`config.mk`:
```
export PLATFORM = asap7
export DESIGN_NAME = truth_table_sweeper
export DESIGN_NICKNAME = d
export VERILOG_FILES = /design/src/rtl/radig_pkg.sv /design/src/rtl/truth_table_sweeper_settle_timer.sv /design/src/rtl/truth_table_sweeper.sv
export SDC_FILE = /design/constraint.sdc
export NUM_CORES = 1
export LEC_CHECK = 0
export ABC_CLOCK_PERIOD_IN_PS = 520
export BUFFER_PORTS_ARGS = -buffer_cell BUFx2_ASAP7_75t_R
export CORE_MARGIN = 1
export CORE_UTILIZATION = 61
export CORNER = TC
export DETAILED_ROUTE_END_ITERATION = 10
export PLACE_DENSITY = 0.86
export SLEW_MARGIN = 5
export SYNTH_ARGS = -nofsm -noshare
export SYNTH_HDL_FRONTEND = slang
export SYNTH_SLANG_ARGS = --single-unit
```
`constraint.sdc`:
```
# times in ps, capacitances in fF
create_clock -name clk -period 520 [get_ports clk]
set_input_delay 26 -clock clk [delete_from_list [all_inputs] [get_ports clk]]
set_output_delay 26 -clock clk [all_outputs]
set_load 10 [all_outputs]
```
`src/rtl/radig_pkg.sv`:
```
// rtl/radig_pkg.sv - shared types and constants for the truth-table sweeper
package radig_pkg;

    typedef enum logic [1:0] {
        IDLE   = 2'd0,
        DRIVE  = 2'd1,
        SAMPLE = 2'd2,
        DONE   = 2'd3
    } sweep_state_t;

    // Golden table of F = (C&D | B)&A | B&~C, bit i = F at {A,B,C,D} = i
    localparam logic [15:0] TT_F32A = 16'hF830;

    localparam int IDX_W = 4;

endpackage

```
`src/rtl/truth_table_sweeper_settle_timer.sv`:
```
// rtl/truth_table_sweeper_settle_timer.sv - per-index settle down-counter
module settle_timer #(
    parameter int SETTLE = 1
) (
    input  logic clk,
    input  logic rst_n,
    input  logic load,
    output logic expire
);

    localparam int CW = $clog2(SETTLE + 1);
    localparam logic [CW-1:0] LOAD_VAL = CW'(SETTLE - 1);
    localparam logic [CW-1:0] ONE      = CW'(1);

    logic [CW-1:0] cnt_q;
    logic [CW-1:0] cnt_d;

    // Reload on entry to a new index, otherwise count down and park at zero
    always_comb begin
        cnt_d = cnt_q;
        if (load) begin
            cnt_d = LOAD_VAL;
        end else if (cnt_q != '0) begin
            cnt_d = cnt_q - ONE;
        end
    end

    // Counter register
    always_ff @(posedge clk) begin
        if (!rst_n) begin
            cnt_q <= '0;
        end else begin
            cnt_q <= cnt_d;
        end
    end

    // Zero means this is the last settle cycle of the current index
    assign expire = (cnt_q == '0);

endmodule

```
`src/rtl/truth_table_sweeper.sv`:
```
// rtl/truth_table_sweeper.sv - sweeps {a,b,c,d} 0..15, captures f_in, compares to EXPECTED; SWEEP_FAIL_LOG_EN adds first-fail log
module truth_table_sweeper
    import radig_pkg::*;
#(
    parameter int          SETTLE   = 1,
    parameter logic [15:0] EXPECTED = TT_F32A
) (
    input  logic        clk,
    input  logic        rst_n,
    input  logic        start,
    input  logic        f_in,
    output logic        a,
    output logic        b,
    output logic        c,
    output logic        d,
    output logic        busy,
    output logic        done,
    output logic [15:0] table_out,
`ifdef SWEEP_FAIL_LOG_EN
    output logic        fail_valid,
    output logic [3:0]  fail_idx,
`endif
    output logic        pass
);

    sweep_state_t     state_q, state_d;
    logic [IDX_W-1:0] idx_q, idx_d;
    logic [15:0]      table_q, table_d;
    logic             pass_q, pass_d;
    logic             settle_load;
    logic             settle_expire;
`ifdef SWEEP_FAIL_LOG_EN
    logic             fail_valid_q, fail_valid_d;
    logic [IDX_W-1:0] fail_idx_q, fail_idx_d;
`endif

    // Timer restarts on every entry into DRIVE, i.e. once per index
    assign settle_load = (state_d == DRIVE) && (state_q != DRIVE);

    settle_timer #(
        .SETTLE (SETTLE)
    ) u_settle_timer (
        .clk    (clk),
        .rst_n  (rst_n),
        .load   (settle_load),
        .expire (settle_expire)
    );

    // Sweep sequencing, capture of f_in and the registered verdict
    always_comb begin
        state_d = state_q;
        idx_d   = idx_q;
        table_d = table_q;
        pass_d  = pass_q;
`ifdef SWEEP_FAIL_LOG_EN
        fail_valid_d = fail_valid_q;
        fail_idx_d   = fail_idx_q;
`endif
        case (state_q)
            IDLE: begin
                if (start) begin
                    state_d = DRIVE;
                    idx_d   = '0;
                    table_d = '0;
                    pass_d  = 1'b0;
`ifdef SWEEP_FAIL_LOG_EN
                    fail_valid_d = 1'b0;
                    fail_idx_d   = '0;
`endif
                end
            end
            DRIVE: begin
                if (settle_expire) begin
                    state_d = SAMPLE;
                end
            end
            SAMPLE: begin
                table_d[idx_q] = f_in;
`ifdef SWEEP_FAIL_LOG_EN
                if (!fail_valid_q && (f_in != EXPECTED[idx_q])) begin
                    fail_valid_d = 1'b1;
                    fail_idx_d   = idx_q;
                end
`endif
                if (idx_q == {IDX_W{1'b1}}) begin
                    // Compare the table including the bit captured this cycle,
                    // so pass is already valid while done is high
                    state_d = DONE;
                    pass_d  = (table_d == EXPECTED);
                end else begin
                    idx_d   = idx_q + {{(IDX_W-1){1'b0}}, 1'b1};
                    state_d = DRIVE;
                end
            end
            DONE: begin
                state_d = IDLE;
            end
            default: begin
                state_d = IDLE;
            end
        endcase
    end

    // State and datapath registers
    always_ff @(posedge clk) begin
        if (!rst_n) begin
            state_q <= IDLE;
            idx_q   <= '0;
            table_q <= '0;
            pass_q  <= 1'b0;
`ifdef SWEEP_FAIL_LOG_EN
            fail_valid_q <= 1'b0;
            fail_idx_q   <= '0;
`endif
        end else begin
            state_q <= state_d;
            idx_q   <= idx_d;
            table_q <= table_d;
            pass_q  <= pass_d;
`ifdef SWEEP_FAIL_LOG_EN
            fail_valid_q <= fail_valid_d;
            fail_idx_q   <= fail_idx_d;
`endif
        end
    end

    assign {a, b, c, d} = idx_q;
    assign busy         = (state_q == DRIVE) || (state_q == SAMPLE);
    assign done         = (state_q == DONE);
    assign table_out    = table_q;
    assign pass         = pass_q;
`ifdef SWEEP_FAIL_LOG_EN
    assign fail_valid   = fail_valid_q;
    assign fail_idx     = fail_idx_q;
`endif

endmodule

```
==> implementation parameters, run 1 <==
Parameter                              Value

Run status
  Result of the run    completed

Layout
  Diode insertion count for antenna repair    0
  Top library cells by usage in the layout, fill and taps aside    BUFx2 (29), DFFHQNx1 (24), INVx1 (23), AND2x2 (22), AO21x1 (13)
  Cell Count, Final, Fillers Out    242
  Commonest non-fill, non-tap cell in the layout    BUFx2
  Final #Nets    205
  Final Util    71.04%
  Fraction of layout instances using a drive strength above 1    39.00%
  Area growth syn-to-layout    10.01%

Drt
  Routed via count    1,709
  Drc violations    0
  Vias per cell    7.062
  Final routed wire length divided by cell count    1.719 um
  Count of routing violations after the opening detailed-route iteration    38
  Antenna viol nets, final    0
  WL final    416 um
  First drt pass iteration count    3

Logic synthesis
  Fraction of the yosys area taken by sequential cells    32.48%
  Netlist cell types    29
  Count of synthesis-stage warnings from yosys    1
  Area share of the leading cell type in the synthesized netlist    32.48%
  Post-synthesis cell area    21.55 um^2
  Dominant cells by area after synthesis    DFFHQNx1 (32%), AND2x2 (8.9%), OAI22x1 (5.4%)
  FF+latch count, synth    24
  Cell taking the most area after synthesis    DFFHQNx1
  Syn Nets    187
  Post-synthesis cell count    183
  Mean instance size in the synthesized netlist    0.1178 um^2

Setup path
  Library cell appearing most often on the critical path    AND5x1
  Family of cells with the greatest summed delay on the critical path    simple AND/OR/NAND/NOR gates
  Highest cell delay on the worst timing path    105 ps
  Crit path max-delay cell type    DFFHQNx1
  Logic depth of the worst path, buffers included    6
  Worst path cell trace    INVx2, AND5x1, AO21x1, AND5x1, AND5x1, AO32x2
  Buffer and inverter count on the worst path    1
  Reg2reg end    pass
  Minimum setup slack among reg-to-reg paths    185 ps
  Worst path arrival time    375 ps
  Element type at the critical path start    register
  Launching element of the worst setup path    idx_q[3]
  Count of cells along the worst register-to-register path    6
  Largest driver fanout on the critical path    16
  Critical Setup Path Class    register to register
  Required time of the critical path    560 ps
  FF-to-FF Start    idx_q[3]
  Capturing instance or port of the critical path    pass
  Setup crit end kind    register

STA
  Upper clock frequency limit    2985 MHz
  Clock period minus worst slack    335.0 ps
  Max-slew violation total from the final report    0
  Actual slew at the worst max-slew pin    131.9 ps
  Number of hold-slack violations in the final timing report    0
  Final setup skew    4.225 ps
  Final cycle utilization of the critical path    64.43%
  Final setup vio count    0
  Max-Slew Margin vs Limit    58.78%
  Setup repair after global routing missed its margin    no
  Total negative slack for setup checks    0 ps

Placement
  Final GP Congestion    0.4861
  Instance count after placement with tap cells included    238
  DPL Wire Length    315.3 um
  Buffers added on ports    26

Worst hold path
  Classification of the worst-slack hold path    input pin to register
  Hold_sp    rst_n

Power
  Clock network fraction of total power    28.7%
  Psw    25.54 uW
  Cell Pwr Density    3908 nW/um^2
  Internal power summed over all cells    67.09 uW
  Portion of total power attributed to sequential cells    60.1%
  Static Leak    0.02384 uW
  Logic pwr share    11.2%
  Switching Share    27.57%
  Peak ir drop on the vdd network    2412 uV

Clock tree
  Number of buffers between clock root and the deepest sink    2
  Sink count of the clock tree    24
  Number of cells upsized or downsized after cts    0
  H-tree depth reported by CTS    1
  Post-CTS setup-driven buffer insertion count    0
  Total of hold buffers inserted after clock tree synthesis    0
  CTS tree    built
  Clock buffer count from CTS    3
  Clock network latency to the later pin of the worst-skew pair    50 ps
  CTS clock-pin slew for the worst setup and hold paths    41 ps
  Root cell of the clock tree    BUFx2

Job
  Max capacitance violation total    0

Global routing
  Vias in the first global route    1,588
  Global-route wire length before repair    680 um
  Tot GR Track Use    8.513%
  Aggregate global routing overflow    0
  Maximum number of pins on one net before global-route repair    25

Floorplanning
  Die extent in y    7.943 um
  Floorplan Core Area    33.37 um^2
  Die W    7.943 um
  I/O pin cnt    27
  Overall die area    63.09 um^2
  Effective utilization at floorplan    64.57%
  Number of cell rows    21
==> how the worst min path moves through the flow <==
stage                               to  depth (start not counted)
after floorplan               idx_q[2]                          1
after global placement    table_out[9]                          2
after detailed placement  table_out[0]                          2
after CTS                     idx_q[2]                          2
after global routing          idx_q[2]                          2
final                         idx_q[2]                          2
==> state kept, by name, indices dropped and copies added (netlist names) <==
name                  flops
idx_q                     4
u_settle_timer.cnt_q      1
table_out                16
state_q                   2
pass                      1
==> cells by family (layout without fill, tap and decap cells) <==
| logic type | count (synthesis) | in the layout | share of synthesized area (%) |
|---|---|---|---|
| flops | 24 | 24 | 32.48 |
| simple gates | 69 | 69 | 30.04 |
| compound gates | 48 | 48 | 24.70 |
| xor+xnor | 1 | 1 | 0.7442 |
| buf+inv | 40 | 57 | 11.84 |
| other cells | 1 | 1 | 0.2030 |
==> through the flow <==
stage	setup slack [ps]	area, um^2	total power [uW]	hold WS [ps]
2_1_floorplan	213.6	21.55	67.55	27.85
3_3_place_gp	198.4	23.37	68.42	69.21
3_5_place_dp	191.5	23.37	68.58	69.95
4_1_cts	189.4	23.71	92.56	16.02
5_1_grt	179.5	23.71	94.53	16.44
6_report	185.0	23.71	92.66	15.75
==> routing by layer <==
metal	up-vias	global-route usage [%]	routed length (um)
M7	-	0	0
M6	0	0	0
M5	0	2.500	15
M4	25	2.686	49
M3	121	17.75	211
M2	896	18.37	139
M1	667	-	-
==> cell type report <==
cell class | instances | area [um^2]
Clock buffer | 4 | 0.3353
Fill cell | 182 | 9.667
Inverter | 27 | 1.254
Multi-Input combinational cell | 118 | 11.96
Sequential cell | 24 | 6.998
Tap cell | 42 | 1.225
Tie cell | 1 | 0.04374
Timing Repair Buffer | 26 | 1.895
==> cells in the mapped netlist (all sizes together) <==
cell / instances
OA211: 4
NAND2: 8
AO32: 7
TIELO: 1
BUF: 13
OR4: 5
OAI22: 8
AO21: 13
OA21: 10
OAI21: 6
AND4: 3
OR2: 3
INV: 27
NOR2: 7
AND3: 5
DFFHQN: 24
AND5: 8
XOR2: 1
AND2: 22
OR3: 8
==> worst register-to-register path, stage delays in order (launching register included) <==
cell      delay (ps)
DFFHQNx1         105
INVx2             43
AND5x1            46
AO21x1            23
AND5x1            40
AND5x1            40
AO32x2            29
==> power by group through the flow <==
stage,sequential (uW),combinational (uW),clock (uW)
after CTS,55.7,10.4,26.5
after global placement,58.2,10.2,0
after floorplan,57.4,10.1,0
after global routing,55.7,10.8,28.0
after detailed placement,58.2,10.4,0
final,55.7,10.4,26.6
Note: power is estimated with default switching activity, not from simulation.
==> inputs of run 2 (changes only) <==
--- a/config.mk
+++ b/config.mk
@@ -5,13 +5,13 @@
 export SDC_FILE = /design/constraint.sdc
 export NUM_CORES = 1
 export LEC_CHECK = 0
-export ABC_CLOCK_PERIOD_IN_PS = 520
+export ABC_CLOCK_PERIOD_IN_PS = 340
 export BUFFER_PORTS_ARGS = -buffer_cell BUFx2_ASAP7_75t_R
 export CORE_MARGIN = 1
-export CORE_UTILIZATION = 61
+export CORE_UTILIZATION = 56
 export CORNER = TC
 export DETAILED_ROUTE_END_ITERATION = 10
-export PLACE_DENSITY = 0.86
+export PLACE_DENSITY = 0.8
 export SLEW_MARGIN = 5
 export SYNTH_ARGS = -nofsm -noshare
 export SYNTH_HDL_FRONTEND = slang
==> constraint.sdc (replaced) <==
# times in ps, capacitances in fF
create_clock -name clk -period 340 [get_ports clk]
set_input_delay 17 -clock clk [delete_from_list [all_inputs] [get_ports clk]]
set_output_delay 17 -clock clk [all_outputs]
set_load 10 [all_outputs]
==> implementation parameters, run 2 (synthesized netlist as in run 1, its figures left out) <==
Parameter                              Value

Layout
  Area growth syn-to-layout    12.86%
  Area taken by multi-input logic gates    11.96 um^2 (unchanged)
  Commonest non-fill, non-tap cell in the layout    BUFx2
  Top library cells by usage in the layout, fill and taps aside    BUFx2 (29), DFFHQNx1 (24), INVx1 (23), AND2x2 (22), AO21x1 (13)
  Diode insertion count for antenna repair    0 (unchanged)
  Final #Nets    212 (+3.4%)
  Final Util    66.51% (-4.5 points)
  Filler cells    206 (+13%)
  Max FFs per register    16 (unchanged)
  Area occupied by registers    6.998 um^2 (unchanged)
  Fraction of layout instances using a drive strength above 1    40.78% (+1.8 points)

STA
  Final setup skew    3.917 ps (-0.3077 ps)
  Actual slew at the worst max-slew pin    74.76 ps (-57.16 ps)
  Final setup vio count    0 (unchanged)
  Clock period minus worst slack    317.2 ps (-17.87 ps)
  Final cycle utilization of the critical path    93.29% (+29 points)
  Post-route worst setup slack    22.83 ps (-162.1 ps)
  Total negative slack for setup checks    0 ps (unchanged)
  Max-slew violation total from the final report    0 (unchanged)
  Setup repair after global routing missed its margin    no
  Upper clock frequency limit    3153 MHz (+5.6%)
  Max-Slew Margin vs Limit    76.64% (+18 points)
  Number of hold-slack violations in the final timing report    0 (unchanged)

Global routing
  Maximum number of pins on one net before global-route repair    25 (unchanged)
  Vias in the first global route    1,574 (-0.88%)
  Tot GR Track Use    8.000% (-0.51 points)
  Aggregate global routing overflow    0 (unchanged)
  Global-route wire length before repair    700 um (+2.9%)

Clock tree
  Total of hold buffers inserted after clock tree synthesis    0 (unchanged)
  Clock network latency to the later pin of the worst-skew pair    49 ps (-2 ps)
  Post-CTS setup-driven buffer insertion count    0 (unchanged)
  CTS tree    built
  Sink count of the clock tree    24 (unchanged)
  Number of buffers between clock root and the deepest sink    2 (unchanged)
  Clock buffer count from CTS    3 (unchanged)
  CTS clock-pin slew for the worst setup and hold paths    39 ps (-2 ps)
  Root cell of the clock tree    BUFx2
  Number of cells upsized or downsized after cts    0 (unchanged)
  H-tree depth reported by CTS    1 (unchanged)

Setup path
  Buffer and inverter count on the worst path    1 (unchanged)
  Required time of the critical path    378 ps (-182 ps)
  Element type at the critical path start    register
  Family of cells with the greatest summed delay on the critical path    simple AND/OR/NAND/NOR gates
  Crit path max-delay cell type    DFFHQNx1
  Worst path arrival time    355 ps (-20 ps)
  Worst path cell trace    BUFx3, AND4x2, AO21x1, AND5x1, AND5x1, AO32x2
  Critical Setup Path Class    register to register
  Library cell appearing most often on the critical path    AND5x1
  Highest cell delay on the worst timing path    89 ps (-16 ps)
  Minimum setup slack among reg-to-reg paths    23 ps (-162 ps)
  Largest driver fanout on the critical path    9 (-7)
  Setup crit end kind    register

Floorplanning
  Die extent in y    8.203 um (+3.3%)
  Floorplan Core Area    36.57 um^2 (+9.6%)
  Overall die area    67.29 um^2 (+6.7%)
  Die W    8.203 um (+3.3%)
  Number of cell rows    22 (+4.8%)
  Effective utilization at floorplan    58.93% (-5.6 points)
  I/O pin cnt    27 (unchanged)

Run status
  Result of the run    completed

Drt
  Count of routing violations after the opening detailed-route iteration    82 (+120%)
  Vias per cell    6.740 (-4.6%)
  Drc violations    0 (unchanged)
  Final routed wire length divided by cell count    1.684 um (-2.0%)
  Routed via count    1,685 (-1.4%)
  WL final    421 um (+1.2%)
  First drt pass iteration count    3 (unchanged)
  Antenna viol nets, final    0 (unchanged)

Placement
  DPL Wire Length    328.9 um (+4.3%)
  Buffers added on ports    26 (unchanged)
  Pre-CTS setup slack    27.12 ps (-164.4 ps)
  Final GP Congestion    0.4828 (-0.68%)

Job
  Max capacitance violation total    0 (unchanged)

Power
  Static Leak    0.02525 uW (+5.9%)
  Cell Pwr Density    5576 nW/um^2 (+43%)
  Peak ir drop on the vdd network    1739 uV (-28%)

Worst hold path
  Classification of the worst-slack hold path    input pin to register
[run 2: changes by cell type in the layout (fill, tap and decap cells not counted), sizes merged]
| cell | previous run | this run |
|---|---|---|
| BUF | 30 | 36 |
[run 2: area by class of cell]
cell class                 count  share of cell area [%]
multi-input combinational    118                   49.16
sequential                    24                   28.78
timing repair buffer          33                   10.55
tap                           44                   5.276
inverter                      27                   5.156
clock buffer                   3                  0.8993
tie                            1                  0.1799
[run 2: through the flow]
step           instance area [um^2]  hold WS [ps]  total power [uW]  std cells
2_1_floorplan                 21.55         18.85             103.3        183
3_3_place_gp                  24.10         68.88             105.6        247
3_5_place_dp                  24.10         68.20             105.6        247
4_1_cts                       24.32         7.100             136.4        250
5_1_grt                       24.32         8.988             138.5        250
6_report                      24.32         7.509             135.6        250
[run 2: per-layer routing]
layer  wire [um]  share of wire, %  up-vias  global-route usage, %
M1             -                 -      680                      -
M2           157                37      878                  17.79
M3           205                49      102                  16.16
M4            38               9.0       25                  2.088
M5            20               4.8        0                  2.964
M6             0                 0        0                      0
M7             0                 0        -                      0
[run 2: worst paths after layout]
path                start  depth (start not counted)      endpoint
max              idx_q[0]                          6          pass
max reg2reg      idx_q[0]                          6          pass
min reg2reg  table_out[9]                          2  table_out[9]
min                 rst_n                          2      idx_q[2]
[run 2: where the power goes]
part	internal, uW	switching [uW]	leakage, uW
registers	83.5	1.48	0.00527
clock network	9.28	24.5	0.000205
logic	5.23	11.6	0.0198
[run 2: worst reg2reg max path: stages (launching register included)]
cell	delay, ps
DFFHQNx1	89
BUFx3	40
AND4x2	40
AO21x1	26
AND5x1	42
AND5x1	41
AO32x2	29
==> inputs of run 3 (changes only) <==
--- a/config.mk
+++ b/config.mk
@@ -11,7 +11,7 @@
 export CORE_UTILIZATION = 56
 export CORNER = TC
 export DETAILED_ROUTE_END_ITERATION = 10
-export PLACE_DENSITY = 0.8
+export PLACE_DENSITY = 0.86
 export SLEW_MARGIN = 5
 export SYNTH_ARGS = -nofsm -noshare
 export SYNTH_HDL_FRONTEND = slang
==> implementation parameters, run 3 (synthesized netlist as in run 1, its figures left out) <==
Parameter                              Value

Drt
  WL final    421 um (unchanged)
  Wire length on M3    206 um (+0.49%)
  First drt pass iteration count    2 (-1)
  Final routed wire length divided by cell count    1.684 um (unchanged)
  Total M4 wirelength after detailed routing    41 um (+7.9%)
  Vias per cell    6.788 (+0.71%)
  M2 WL    156 um (-0.64%)
  Count of routing violations after the opening detailed-route iteration    85 (+3.7%)
  Antenna viol nets, final    0 (unchanged)
  Drc violations    0 (unchanged)
  Routed via count    1,697 (+0.71%)

Layout
  Max FFs per register    16 (unchanged)
  Final #Nets    211 (-0.47%)
  Fraction of layout instances using a drive strength above 1    40.78% (unchanged)
  Diode insertion count for antenna repair    0 (unchanged)
  Commonest non-fill, non-tap cell in the layout    BUFx2
  Top library cells by usage in the layout, fill and taps aside    BUFx2 (29), DFFHQNx1 (24), INVx1 (23), AND2x2 (22), AO21x1 (13)
  Area growth syn-to-layout    12.72%

Clock tree
  Post-CTS setup-driven buffer insertion count    0 (unchanged)
  Clock network latency to the later pin of the worst-skew pair    50 ps (about the same)
  Number of cells upsized or downsized after cts    0 (unchanged)
  Sink count of the clock tree    24 (unchanged)
  Clock buffer count from CTS    3 (unchanged)
  Number of buffers between clock root and the deepest sink    2 (unchanged)
  Total of hold buffers inserted after clock tree synthesis    0 (unchanged)
  H-tree depth reported by CTS    1 (unchanged)
  CTS tree    built
  CTS clock-pin slew for the worst setup and hold paths    42 ps (+2 ps)
  Root cell of the clock tree    BUFx2

Placement
  DPL Wire Length    303.9 um (-7.6%)
  Pre-CTS setup slack    26.29 ps (-0.8367 ps)
  Buffers added on ports    26 (unchanged)
  Final GP Congestion    0.4799 (-0.60%)

Setup path
  Critical Setup Path Class    register to register
  Setup crit end kind    register
  Worst path arrival time    359 ps (+3 ps)
  Minimum setup slack among reg-to-reg paths    21 ps (-2 ps)
  FF-to-FF Start    idx_q[1]
  Count of cells along the worst register-to-register path    6 (unchanged)
  Highest cell delay on the worst timing path    92 ps (+3 ps)
  Library cell appearing most often on the critical path    AND5x1
  Worst path cell trace    INVx2, AND5x1, AO21x1, AND5x1, AND5x1, AO32x2
  Buffer and inverter count on the worst path    1 (unchanged)
  Element type at the critical path start    register
  Reg2reg end    pass
  Crit path max-delay cell type    DFFHQNx1
  Family of cells with the greatest summed delay on the critical path    simple AND/OR/NAND/NOR gates
  Largest driver fanout on the critical path    11 (+2)
  Required time of the critical path    379 ps (about the same)

Floorplanning
  Die W    8.203 um (unchanged)
  Overall die area    67.29 um^2 (unchanged)
  Number of cell rows    22 (unchanged)
  Die extent in y    8.203 um (unchanged)
  Floorplan Core Area    36.57 um^2 (unchanged)
  Effective utilization at floorplan    58.93% (unchanged)
  I/O pin cnt    27 (unchanged)

Power
  Psw    38.71 uW (+3.1%)
  Peak ir drop on the vdd network    2204 uV (+27%)
  Clock network fraction of total power    28.4% (+3.5 points)
  Logic pwr share    11.7% (-0.7 points)
  Internal power summed over all cells    102.7 uW (+4.8%)
  Portion of total power attributed to sequential cells    59.9% (-2.8 points)
  Switching Share    27.36% (-0.34 points)
  Static Leak    0.02508 uW (-0.67%)
  Cell Pwr Density    5824 nW/um^2 (+4.5%)

Global routing
  Aggregate global routing overflow    0 (unchanged)
  Maximum number of pins on one net before global-route repair    25 (unchanged)
  Tot GR Track Use    7.945% (-0.055 points)
  Global-route wire length before repair    704 um (+0.57%)
  Vias in the first global route    1,601 (+1.7%)

STA
  Number of hold-slack violations in the final timing report    0 (unchanged)
  Post-route worst setup slack    20.57 ps (-2.255 ps)
  Max-slew violation total from the final report    0 (unchanged)
  Actual slew at the worst max-slew pin    132.0 ps (+57.24 ps)
  Max-Slew Margin vs Limit    58.75% (-18 points)
  Clock period minus worst slack    319.4 ps (+2.255 ps)
  Final setup skew    4.162 ps (+0.2448 ps)
  Upper clock frequency limit    3131 MHz (-0.71%)
  Total negative slack for setup checks    0 ps (unchanged)
  Final setup vio count    0 (unchanged)
  Setup repair after global routing missed its margin    no
  Final cycle utilization of the critical path    93.95% (+0.66 points)

Worst hold path
  Hold_sp    rst_n
  Hold Path Cell Cnt    2 (unchanged)
  Classification of the worst-slack hold path    input pin to register
  End point of the most critical hold path    idx_q[2]

Run status
  Result of the run    completed

Job
  Max capacitance violation total    0 (unchanged)
[run 3: cell count changes in the layout (fill, tap and decap cells not counted)]
| cell | change |
|---|---|
| BUFx4f | +1 |
| BUFx6f | -1 |
[run 3: worst max path at each step]
stage / slack [ps] / endpoint / depth (start not counted) / from
detailed placement: 26 / pass / 6 / idx_q[1]
global route: 13 / pass / 6 / idx_q[1]
finish: 21 / pass / 6 / idx_q[1]
floorplan: 34 / pass / 6 / idx_q[2]
CTS: 24 / pass / 6 / idx_q[1]
global placement: 30 / pass / 6 / idx_q[1]
[run 3: routing by layer]
layer	track usage [%]	share of wire [%]
M4	2.150	9.7
M5	2.642	3.8
M7	0	0
M3	15.97	49
M6	0	0
M2	17.94	37
[run 3: metrics by stage]
stage                     hold WS, ps  power [uW]  cells  util [%]  area, um^2
final                           7.869       141.5    250     66.43       24.29
after global routing            10.12       144.6    250     66.43       24.29
after CTS                       8.431       141.9    250     66.43       24.29
after detailed placement        69.16       105.1    246     65.51       23.95
after global placement          69.26       104.9    246     65.51       23.95
after floorplan                 18.85       103.3    183         -       21.55
[run 3: cell type report]
class,instances,area (um^2)
fill,185,12.28
multi-input combinational,118,11.96
sequential,24,6.998
timing repair buffer,32,2.420
tap,44,1.283
inverter,27,1.254
clock buffer,4,0.3353
tie,1,0.04374
[run 3: power groups by stage]
stage	combinational (uW)	sequential [uW]	clock (uW)
4_1_cts	16.5	84.7	40.7
2_1_floorplan	15.4	87.9	0
5_1_grt	17.2	84.8	42.6
6_report	16.6	84.7	40.1
3_3_place_gp	16.3	88.6	0
3_5_place_dp	16.5	88.6	0
